<file path="src/rtl/pwm_peripheral_if.sv">
// Control-byte and pin-drive bundle between the SPI register block (master)
// and the PWM peripheral (slave).
interface pwm_peripheral_if;
  logic [7:0]  en_reg_out_7_0;
  logic [7:0]  en_reg_out_15_8;
  logic [7:0]  en_reg_pwm_7_0;
  logic [7:0]  en_reg_pwm_15_8;
  logic [7:0]  pwm_duty_cycle;
  logic [15:0] out;
  logic        period_start;

  modport master (
    output en_reg_out_7_0, en_reg_out_15_8, en_reg_pwm_7_0, en_reg_pwm_15_8,
    output pwm_duty_cycle,
    input  out, period_start
  );

  modport slave (
    input  en_reg_out_7_0, en_reg_out_15_8, en_reg_pwm_7_0, en_reg_pwm_15_8,
    input  pwm_duty_cycle,
    output out, period_start
  );
endinterface

</file>
<file path="src/rtl/pwm_peripheral.sv">
// 16-pin output driver: each pin forced low, static high, or a shared 8-bit PWM
// waveform whose duty is double-buffered and reloaded only at a period boundary.
module pwm_peripheral #(
  parameter int CLK_DIV = 13
) (
  input  logic             clk,
  input  logic             rst_n,
  pwm_peripheral_if.slave  bus
);

  localparam int PW = (CLK_DIV > 1) ? $clog2(CLK_DIV) : 1;
  localparam logic [PW-1:0] PRE_LAST = PW'(CLK_DIV - 1);

  logic [PW-1:0] prescaler;
  logic [7:0]    counter;
  logic [7:0]    duty_shadow;
  logic [15:0]   out_q;
  logic          period_start_q;

  logic          tick;
  logic          boundary;
  logic          pwm_level;
  logic [15:0]   en_out;
  logic [15:0]   en_pwm;
  logic [15:0]   drive;

  assign tick      = (prescaler == PRE_LAST);
  assign boundary  = (prescaler == '0) && (counter == 8'd0);
  assign pwm_level = (duty_shadow == 8'hFF) || (counter < duty_shadow);

  assign en_out = {bus.en_reg_out_15_8, bus.en_reg_out_7_0};
  assign en_pwm = {bus.en_reg_pwm_15_8, bus.en_reg_pwm_7_0};

  // Output enable dominates; enabled pins take the PWM level only in PWM mode.
  assign drive = en_out & (~en_pwm | {16{pwm_level}});

  always_ff @(posedge clk or negedge rst_n) begin
    if (!rst_n) begin
      prescaler      <= '0;
      counter        <= 8'd0;
      duty_shadow    <= 8'd0;
      out_q          <= 16'h0000;
      period_start_q <= 1'b0;
    end else begin
      prescaler <= tick ? '0 : prescaler + PW'(1);
      if (tick)
        counter <= counter + 8'd1;
      // The output register samples pwm_level from the old shadow in this
      // same edge, so a new duty becomes visible one clk after period_start.
      if (boundary)
        duty_shadow <= bus.pwm_duty_cycle;
      period_start_q <= boundary;
      out_q          <= drive;
    end
  end

  assign bus.out          = out_q;
  assign bus.period_start = period_start_q;

endmodule

</file>
<file path="src/flat_wrapper.sv">
// flat-port wrapper written by rule: the top's interface ports become plain ports
module pwm_peripheral_flat 
#(
  parameter int CLK_DIV = 13
)
  (clk, rst_n, bus_en_reg_out_7_0, bus_en_reg_out_15_8, bus_en_reg_pwm_7_0, bus_en_reg_pwm_15_8, bus_pwm_duty_cycle, bus_out, bus_period_start);
  pwm_peripheral_if bus_i ();
  input  logic clk;
  input  logic rst_n;
  input wire logic [$bits(bus_i.en_reg_out_7_0)-1:0] bus_en_reg_out_7_0;
  input wire logic [$bits(bus_i.en_reg_out_15_8)-1:0] bus_en_reg_out_15_8;
  input wire logic [$bits(bus_i.en_reg_pwm_7_0)-1:0] bus_en_reg_pwm_7_0;
  input wire logic [$bits(bus_i.en_reg_pwm_15_8)-1:0] bus_en_reg_pwm_15_8;
  input wire logic [$bits(bus_i.pwm_duty_cycle)-1:0] bus_pwm_duty_cycle;
  output wire logic [$bits(bus_i.out)-1:0] bus_out;
  output wire logic [$bits(bus_i.period_start)-1:0] bus_period_start;
  assign bus_i.en_reg_out_7_0 = bus_en_reg_out_7_0;
  assign bus_i.en_reg_out_15_8 = bus_en_reg_out_15_8;
  assign bus_i.en_reg_pwm_7_0 = bus_en_reg_pwm_7_0;
  assign bus_i.en_reg_pwm_15_8 = bus_en_reg_pwm_15_8;
  assign bus_i.pwm_duty_cycle = bus_pwm_duty_cycle;
  assign bus_out = bus_i.out;
  assign bus_period_start = bus_i.period_start;
  pwm_peripheral #(.CLK_DIV(CLK_DIV)) u_core (.clk(clk), .rst_n(rst_n), .bus(bus_i));
endmodule
</file>
<file path="config.mk">
export PLATFORM = ihp-sg13g2
export DESIGN_NAME = pwm_peripheral_flat
export DESIGN_NICKNAME = d
export VERILOG_FILES = /design/src/rtl/pwm_peripheral_if.sv /design/src/rtl/pwm_peripheral.sv /design/src/flat_wrapper.sv
export SDC_FILE = /design/constraint.sdc
export NUM_CORES = 1
export LEC_CHECK = 0
export BUFFER_PORTS_ARGS = -buffer_cell sg13g2_buf_2
export CAP_MARGIN = 20
export CORE_MARGIN = 30
export CORE_UTILIZATION = 44
export CTS_BUF_LIST = sg13g2_buf_4 sg13g2_buf_8
export CTS_CLUSTER_SIZE = 6
export DETAILED_ROUTE_END_ITERATION = 7
export PLACE_DENSITY = 0.74
export SYNTH_ARGS = -nofsm -noshare
export SYNTH_HDL_FRONTEND = slang
export SYNTH_SLANG_ARGS = --single-unit
</file>
<file path="constraint.sdc">
create_clock -name clk -period 1.2 [get_ports clk]
set_clock_uncertainty 0.2 [all_clocks]
set_input_delay 0.12 -clock clk [delete_from_list [all_inputs] [get_ports clk]]
set_output_delay 0.12 -clock clk [all_outputs]
set_load 0.05 [all_outputs]
</file>
After elaboration in Yosys (flattened, before gate mapping)
Index checks and enable logic that the tools add are counted.
Word-level totals
  register bits after elaboration: 37
  input bits: 42
  output and inout port bits: 17
  word-level logic and storage cells: 18
Cells by class
  add/subtract/negate cells: 2
  order comparisons: 1
  equal/unequal tests: 2
  mux-type cells: 1
  bitwise gates (word level): 3
  reductions and logical operators: 4
Operators by type and width (number)
  AND 16 bit: 1
  NOT 16 bit: 1
  OR 16 bit: 1
  adder 8 x 1 -> 8 bit, second input constant: 1
  equality test 8 bit, second input constant: 1
  zero test 8 bit: 1
  < comparator 8 bit: 1
  adder 4 x 1 -> 4 bit, second input constant: 1
  equality test 4 bit, second input constant: 1
  zero test 4 bit: 1
  two-way mux 4 bit: 1
  logical AND 1 bit: 1
  logical OR 1 bit: 1

Logic depth before layout (Yosys ltp)
Gate-level depths: netlist (run 1).
  depth after elaboration: 4
  gate-level depth with buffers: 7
  depth with buffers taken out: 5

Least setup slack after synthesis (run 1)
OpenSTA, ideal clock, no wires.
  path kind: flip-flop to flip-flop
  from: register u_core.duty_shadow[5]
  to: register u_core.out_q[10], in the netlist u_core.bus.out[10]
  arrival time: 0.863 ns
  required time: 0.878 ns
  path slack: 0.015 ns
  cell stages (with the launch flop): 8
  period minus slack after synthesis: 1.185 ns
  cells stage by stage: dfrbpq_1 > nor2b_1 > or4_1 > or4_1 > nand3_1 > buf_8 > buf_16 > a21oi_2
Between the ends
  longest elaborated chain between the ends: 4
  elaborated cells on any way between the ends: 5
RTL lines
  start, declared: line pwm_peripheral.sv:16  | logic [7:0] duty_shadow;
  start signal, assigned: line pwm_peripheral.sv:51  | duty_shadow <= bus.pwm_duty_cycle;
  < comparator 8 bit or equality test 8 bit (tied branches): line pwm_peripheral.sv:29  | assign pwm_level = (duty_shadow == 8'hFF) || (counter < duty_shadow);
  logical OR 1 bit (*): line pwm_peripheral.sv:29
  OR 16 bit (*): line pwm_peripheral.sv:35  | assign drive = en_out & (~en_pwm | {16{pwm_level}});
  AND 16 bit (*): line pwm_peripheral.sv:35
  via u_core.drive[10]: line pwm_peripheral.sv:25  | logic [15:0] drive;
  end signal, assigned: line pwm_peripheral.sv:53  | out_q <= drive;
  end, declared: line pwm_peripheral.sv:17  | logic [15:0] out_q;
The timed path passes the listed nets; every way through them passes the cells marked *.
A chain may end at the register's enable or synchronous reset.

Worst setup path in the final report (run 1)
  from: register u_core.counter[2]
  to: register u_core.duty_shadow[0]
Between the ends
  longest elaborated chain between the ends: 2
RTL lines
  start, declared: line pwm_peripheral.sv:15  | logic [7:0] counter;
  start signal, assigned: line pwm_peripheral.sv:47  | counter <= counter + 8'd1;
  zero test 8 bit: line pwm_peripheral.sv:28  | assign boundary = (prescaler == '0) && (counter == 8'd0);
  logical AND 1 bit: line pwm_peripheral.sv:28
Every way passes these cells.

==> results.yml, run 1 <==
place:
  port_buffers: 58
  dp_hpwl_um: 5340
  globalplace.congestion: 0.559
  post-place-ws_ps: -42.9
logic_synthesis:
  synthSimpleGateAreaFrac_pct: 18.1
  ys_seq_elements: 37
  ys_seq_area_share_pct: 58.0
  syn_inst: 165
  muxShareOfSynthArea_pct: 2.91
  syn-cell-area_um2: 3120
  synth_area_per_cell_um2: 18.9
  synth_area_leaders: "dfrbpq_1 (58%), nor2b_1 (5.8%), a21oi_2 (4.6%)"
  synth_xor_xnor_area_share_pct: 4.18
  yosys_warnings: 1
  synth_compound_area_share_pct: 9.99
  synth_top_area_cell: "dfrbpq_1"
  synth_flop_cell: "dfrbpq_1"
  synthesis.nets: 207
  yosysTopAreaCellShare_pct: 58.0
  ys_types: 28
  synth_comb_area_leader: "simple AND/OR/NAND/NOR gates"
grt:
  busiest_layer: "Metal2"
  track_usage_pct: 5.30
  grt_max_degree: 9
  grt-ovfl-total: 0
  metal4_usage_pct: 0
  grt_pass1_vias: 1682
  grt_pass1_wl_um: 12000
  antenna_found_initial: 0
  metal3_usage_pct: 8.09
  use_metal2_pct: 13.8
die:
  die_w_um: 144
  die_y_um: 144
  num_tap_cells: 0
  num_rows: 22
  initial_core_util_pct: 44.7
  die_area_um2: 20800
  core_area_um2: 6990
  num_io_pins: 59
power_and_ir_drop:
  p_leak_nw: 187
  power_density_nw_per_um2: 521
  ir_worst_vdd_uv: 5720
drt:
  viasPerCell: 5.27
  drc: 0
  drtAntennaViolNets: 0
  drt_pass1_iterations: 4
  vias: 1644
  wire_per_inst_um: 26.8
  drt-total-wl_um: 8370
  dr.first_iter.drc_count: 124
job:
  cap_violations: 0
clocking:
  cts_max_path_buffers: 2
  cts.sinks: 37
  cts-root-buf: "buf_4"
  cts_buffers: 9
  h-tree-depth: 3
  clk_pin_slew_ps: 40
  insertion_delay_ps: 220
  cts_tree: "built"
worst_setup_path:
  crit_fanout: 6
  critPathLaunchType: "flop"
  crit_type: "flop to flop"
  reg2reg_to: "u_core.duty_shadow[0]"
  r2r_slack_ps: -40
  worst_ep_required_time_ps: 1110
  r2r-start: "u_core.counter[2]"
  crit_arrival_ps: 1150
  endpoint_kind: "flop"
  reg2reg_depth: 6
sta:
  rsz0062_at_grt: "true"
  timing.final.ws_setup_ps: -44.0
  period_needed_ps: 1240
  slew_headroom_pct: 91.5
  setup_viol: 19
  worst_slew_pin_slew_ps: 214
  fmax_ghz: 0.804
  drv_fanout: 0
  fin_crit_sh_pct: 104
  whs_ps: 136
  finalMaxSlewViolations: 0
  hold_viol_final: 0
layout:
  syn_to_final_growth_pct: 54.9
  final_cell_mix: "buf_2 (62), dlygate4sd3_1 (41), dfrbpq_1 (33)"
  n_antenna_cell: 0
  drive_above_1_share_pct: 33.7
  layout.nets: 353
  layout_commonest_cell: "buf_2"
  final_util_pct: 69.2
hold_path:
  hold_path_class: "flop to flop"
  min_from: "u_core.duty_shadow[1]"
  min_delay_worst_endpoint: "u_core.duty_shadow[1]"
  holdPathStages: 2
outcome:
  violations: "negative setup slack"
  outcome: "finished with violations"
==> layout make-up <==
cell class              count  area [µm²]
multi-input cells         101        1140
clock inverters             3        16.3
inverters                  23         138
repair buffers            139        1590
clock buffers               9         131
flip-flops and latches     37        1820
fillers                   277        2150
==> synth_stat cells (3+ instances only) <==
cell	count
a21oi_1	7
xor2_1	4
nand2_1	11
nand2b_1	7
dfrbpq_1	37
inv_1	22
and2_1	3
nor2b_1	20
nor2_1	3
mux2_1	5
a21oi_2	10
nand4_1	4
o21ai_1	7
xnor2_1	5
==> layer usage <==
| layer | up-vias | wire, µm |
|---|---|---|
| Metal1 | 868 | - |
| Metal2 | 730 | 4700 |
| Metal3 | 46 | 3440 |
| Metal4 | 0 | 229 |
| Metal5 | - | 0 |
==> power breakdown <==
part	internal (mW)	total [mW]	switching, mW
Combinational	0.156	0.284	0.128
Clock	0.282	0.561	0.279
Sequential	1.66	1.67	0.0116
==> metrics by stage <==
stage	instances	area, µm²	total power [mW]	TNS (ps)
global placement	250	3830	1.87	-250
finish	312	4840	2.52	-297
global route	312	4840	2.59	-1860
CTS	307	4720	2.52	-132
floorplan	165	3120	1.78	0
detailed placement	250	3830	1.88	-402
==> state kept, by name, summed over array words and instances, names as in the netlist <==
signal	flops
u_core.bus.period_start	1
u_core.bus.out	16
u_core.prescaler	4
u_core.counter	8
u_core.duty_shadow	8
==> worst max-delay path, stage by stage, from the launching register on <==
cell	delay, ps
dfrbpq_2	210
buf_8	80
nor4_2	140
nand4_1	140
buf_4	140
buf_1	90
mux2_1	130
==> cell families (layout without fill, tap and decap cells) <==
logic type | after synthesis | after routing
buf+inv | 27 | 174
xor+xnor | 9 | 9
simple gates | 60 | 60
mux | 5 | 5
compound gates | 27 | 27
flops | 37 | 37
==> worst max-delay path by stage <==
stage	from	to	cells past startpoint	slack, ps
2_1_floorplan	u_core.duty_shadow[5]	u_core.bus.out[10]	7	20
3_3_place_gp	u_core.duty_shadow[4]	u_core.bus.out[8]	6	-30
3_5_place_dp	u_core.duty_shadow[4]	u_core.bus.out[8]	6	-40
4_1_cts	u_core.duty_shadow[4]	u_core.bus.out[2]	6	-20
5_1_grt	u_core.counter[6]	u_core.bus.out[2]	6	-100
6_report	u_core.counter[2]	u_core.duty_shadow[0]	6	-40
==> timing repair <==
item | CTS | global route
cloned | 0 | 0
hold buffers | 41 | 0
setup endpoints to repair | 20 | 25
endpoints found under the hold margin | 28 | 0
gates resized for setup | 8 | 13
setup buffers | 4 | 5
pin swaps | 3 | 8
No activity file was read; power rests on OpenSTA's default activity.
==> inputs of run 2 (changes only) <==
CORE_UTILIZATION = 35   (was 44)
PLACE_DENSITY = not set   (was 0.74)
==> run 2 against run 1 <==
  * The flow still finishes with violations (negative setup slack)
  * Global-route usage is 0.92 points lower
  * Sequential power hardly changed
  * Die area is 15% higher
  * Sequential share of layout area is 0.26 points lower
  * Clock-buffer cell count stayed put
  * Fmax is 1.5% lower
  * Worst setup slack worse by 19 ps
  * Critical path type unchanged
  * Critical endpoint is now u_core.bus.out[13]
==> results.yml, run 2 (synthesis gave the netlist of run 1 again) <==
hold_path:
  holdPathStages: 2
  hold_path_class: "flop to flop"
layout:
  largest_register_ffs: 16
  seq_area_um2: 1830
  drive_above_1_share_pct: 34.2
  layout.nets: 360
  final_cell_mix: "buf_2 (63), dlygate4sd3_1 (41), buf_1 (36)"
  n_antenna_cell: 0
  layout_commonest_cell: "buf_2"
  fill_cells: 445
  syn_to_final_growth_pct: 56.5
  multi_input_area_um2: 1150
  stdcell_area_um2: 4890
die:
  die_area_um2: 23900
  die_y_um: 154
  num_rows: 24
  core_area_um2: 8530
  num_io_pins: 59
  num_tap_cells: 0
  die_w_um: 154
  initial_core_util_pct: 36.6
drt:
  drt_pass1_iterations: 4
  dr.first_iter.drc_count: 69
  viasPerCell: 4.98
  wire_per_inst_um: 23.8
  drtAntennaViolNets: 0
  drc: 0
  vias: 1590
  drt-total-wl_um: 7600
grt:
  grt-ovfl-total: 0
  track_usage_pct: 4.38
  grt_pass1_vias: 1656
  metal4_usage_pct: 0
  busiest_layer: "Metal2"
  antenna_found_initial: 0
  grt_max_degree: 9
  use_metal2_pct: 11.5
  metal3_usage_pct: 6.55
  grt_pass1_wl_um: 11300
job:
  cap_violations: 0
outcome:
  violations: "negative setup slack"
  outcome: "finished with violations"
sta:
  finalMaxSlewViolations: 0
  period_needed_ps: 1260
  rsz0062_at_grt: "true"
  timing.final.ws_setup_ps: -63.1
  setup_viol: 17
  whs_ps: 127
  slew_headroom_pct: 91.3
  fin_crit_sh_pct: 105
  drv_fanout: 0
  worst_slew_pin_slew_ps: 219
  hold_viol_final: 0
  fmax_ghz: 0.792
clocking:
  cts_max_path_buffers: 2
  cts_buffers: 9
  cts-root-buf: "buf_4"
  insertion_delay_ps: 220
  h-tree-depth: 3
  cts.sinks: 37
  clk_pin_slew_ps: 40
  cts_tree: "built"
power_and_ir_drop:
  ir_worst_vdd_uv: 6530
  power_density_nw_per_um2: 515
  p_leak_nw: 271
  power_mw: 2.52
place:
  post-place-ws_ps: -90.1
  globalplace.congestion: 0.552
  placed_area_um2: 3890
  dp_hpwl_um: 5580
  port_buffers: 58
worst_setup_path:
  crit_arrival_ps: 1170
  reg2reg_depth: 7
  worst_ep_required_time_ps: 1100
  critPathLaunchType: "flop"
  crit_fanout: 8
  endpoint_kind: "flop"
  crit_type: "flop to flop"
run 2: repair_timing:
| action | in CTS | in global routing |
|---|---|---|
| setup endpoints to repair | 22 | 29 |
| resized for setup | 6 | 19 |
| hold buffers | 41 | 0 |
| pin swaps | 2 | 14 |
| setup buffers | 5 | 5 |
| endpoints found under the hold margin | 28 | 0 |
run 2: metrics by stage:
stage	instances	TNS, ps	utilization, %
6_report	319	-807	57.3
5_1_grt	319	-1960	57.3
4_1_cts	315	-345	56.1
3_5_place_dp	257	-1300	45.6
3_3_place_gp	257	-748	45.6
2_1_floorplan	165	0	-
run 2: critical path, stage by stage, from the launching register on:
cell and delay, ps:
dfrbpq_2 190, nor2b_2 80, or4_1 200, or4_1 180, nand3_1 50, buf_4 100
buf_8 90, a21oi_2 50
run 2: per-layer routing:
| metal | wire length [µm] | vias to the layer above |
|---|---|---|
| Metal2 | 4460 | 690 |
| Metal1 | - | 880 |
| Metal3 | 3050 | 20 |
| Metal5 | 0 | - |
| Metal4 | 102 | 0 |
run 2: path summary, 6_finish.rpt:
path                                  startpoint                    end  slack [ps]
setup / recovery           u_core.duty_shadow[5]     u_core.bus.out[13]         -60
hold / removal             u_core.duty_shadow[1]  u_core.duty_shadow[1]         130
setup reg to reg           u_core.duty_shadow[5]     u_core.bus.out[13]         -60
hold reg to reg            u_core.duty_shadow[1]  u_core.duty_shadow[1]         130
max in group asynchronous                  rst_n  u_core.duty_shadow[3]         160
min in group asynchronous                  rst_n    u_core.prescaler[3]         300
run 2: layout make-up:
class                           count  share of cell area [%]
Sequential cell                    37                    37.4
Inverter                           23                    2.67
Multi-Input combinational cell    101                    23.5
Clock buffer                        9                    2.67
Clock inverter                      3                   0.334
Timing Repair Buffer              146                    33.4
run 2: report_power, final:
| group | switching (mW) | internal (mW) |
|---|---|---|
| logic | 0.120 | 0.160 |
| registers | 0.0106 | 1.66 |
| clock network | 0.280 | 0.282 |
==> inputs of run 3 (changes only) <==
CAP_MARGIN = 0   (was 20)
CELL_PAD_IN_SITES_DETAIL_PLACEMENT = 1   (was not set)
CELL_PAD_IN_SITES_GLOBAL_PLACEMENT = 1   (was not set)
GPL_TIMING_DRIVEN = 0   (was not set)
PLACE_DENSITY_LB_ADDON = 0.1   (was not set)
==> run 3 against run 2 <==
  * The run still ends with negative setup slack unresolved
  * Clock power is essentially flat
  * Largest cell class unchanged
  * Die area unchanged
  * Utilization shrank 1.1 points
  * Sequential power is essentially flat
==> results.yml, run 3 (synthesis gave the netlist of run 1 again) <==
outcome:
  outcome: "finished with violations"
  violations: "negative setup slack"
power_and_ir_drop:
  ir_worst_vdd_uv: 6220
  power_mw: 2.52
  p_leak_nw: 243
  power_density_nw_per_um2: 525
drt:
  drt-total-wl_um: 8530
  wire_per_inst_um: 27.9
  viasPerCell: 5.21
  vias: 1594
  drtAntennaViolNets: 0
  drt_pass1_iterations: 4
  drc: 0
  dr.first_iter.drc_count: 83
sta:
  rsz0062_at_grt: "true"
  timing.final.ws_setup_ps: -108
  fmax_ghz: 0.764
  hold_viol_final: 0
  finalMaxSlewViolations: 0
  drv_fanout: 0
  slew_headroom_pct: 90.2
  whs_ps: 99.3
  period_needed_ps: 1310
  fin_crit_sh_pct: 109
  worst_slew_pin_slew_ps: 245
  setup_viol: 20
worst_setup_path:
  crit_start: "u_core.duty_shadow[3]"
  reg2reg_depth: 8
  cpMostUsedCell: "or4_1"
  path_cells: "nor2b_1, or4_1, or4_1, nand3_1, buf_8, buf_16, buf_1, a21oi_2"
  crit_path_top_delay_cell: "dfrbpq_1"
  worst_ep_required_time_ps: 1110
  crit_type: "flop to flop"
  critPathLaunchType: "flop"
  r2r_slack_ps: -110
  crit_arrival_ps: 1220
  endpoint_kind: "flop"
  crit_fanout: 4
  cp_slowest_stage_delay_ps: 200
  r2r-start: "u_core.duty_shadow[3]"
  reg2reg_to: "u_core.bus.out[10]"
clocking:
  insertion_delay_ps: 230
  cts.sinks: 37
  h-tree-depth: 3
  cts-root-buf: "buf_4"
  cts_tree: "built"
  cts_buffers: 9
  cts_max_path_buffers: 2
  clk_pin_slew_ps: 40
layout:
  drive_above_1_share_pct: 34.3
  largest_register_ffs: 16
  syn_to_final_growth_pct: 53.4
  final_util_pct: 56.1
  n_antenna_cell: 0
  final_cell_mix: "buf_2 (61), dlygate4sd3_1 (40), buf_1 (26)"
  layout_commonest_cell: "buf_2"
  layout.nets: 347
grt:
  grt_max_degree: 9
  grt-ovfl-total: 0
  antenna_found_initial: 0
  grt_pass1_vias: 1762
  track_usage_pct: 5.00
  grt_pass1_wl_um: 12900
die:
  die_y_um: 154
  die_w_um: 154
  num_rows: 24
  die_area_um2: 23900
  num_io_pins: 59
  core_area_um2: 8530
  num_tap_cells: 0
  initial_core_util_pct: 36.6
job:
  cap_violations: 0
place:
  port_buffers: 58
  dp_hpwl_um: 5950
  globalplace.congestion: 0.555
  post-place-ws_ps: -368
hold_path:
  hold_path_class: "input port to asynchronous set/reset pin"
[run 3: worst max-delay path, delay by kind of cell (launching register included)]
| family | cells | cell delay, ps |
|---|---|---|
| buffers and inverters | 3 | 230 |
| DFF | 1 | 200 |
| AOI/OAI and AO/OA | 1 | 50 |
| and+or+nand+nor | 4 | 510 |
[run 3: power by group]
group	total (mW)	internal, mW	switching (mW)
Sequential	1.67	1.66	0.0112
Clock	0.562	0.282	0.280
Combinational	0.279	0.155	0.124
[run 3: metrics by stage]
step | TNS (ps) | instance area [µm²] | instances
after floorplan | 0 | 3120 | 165
after global placement | -922 | 3650 | 223
after detailed placement | -5180 | 3710 | 231
after CTS | -1810 | 4710 | 298
after global routing | -3920 | 4790 | 306
final | -1690 | 4790 | 306
[run 3: how the worst max path moves through the flow]
stage,cells after the start,slack [ps],to
floorplan,7,20,u_core.bus.out[10]
global placement,5,-80,u_core.bus.out[7]
detailed placement,8,-370,u_core.bus.out[13]
CTS,8,-110,u_core.bus.out[13]
global route,9,-190,u_core.bus.out[7]
finish,8,-110,u_core.bus.out[10]
[run 3: layout make-up]
cell class                 instances  area, µm²
sequential                        37       1830
buffer                             4       90.7
clock buffer                       9        131
inverter                          23        127
timing repair buffer             129       1480
clock inverter                     3       16.3
multi-input combinational        101       1110
fill                             568       3740
[run 3: what timing repair did]
item | in CTS | in global routing
hold endpoints to repair | 24 | 0
gates resized for setup | 21 | 5
setup endpoints to repair | 28 | 29
hold buffers | 40 | 0
pin swaps | 5 | 7
setup buffers | 15 | 8
[run 3: per-layer routing]
metal	global-route usage [%]	share of wire (%)	wire, µm
Metal5	0	0	0
Metal4	0.0760	0.91	78
Metal3	7.21	39	3310
Metal2	13.5	60	5140
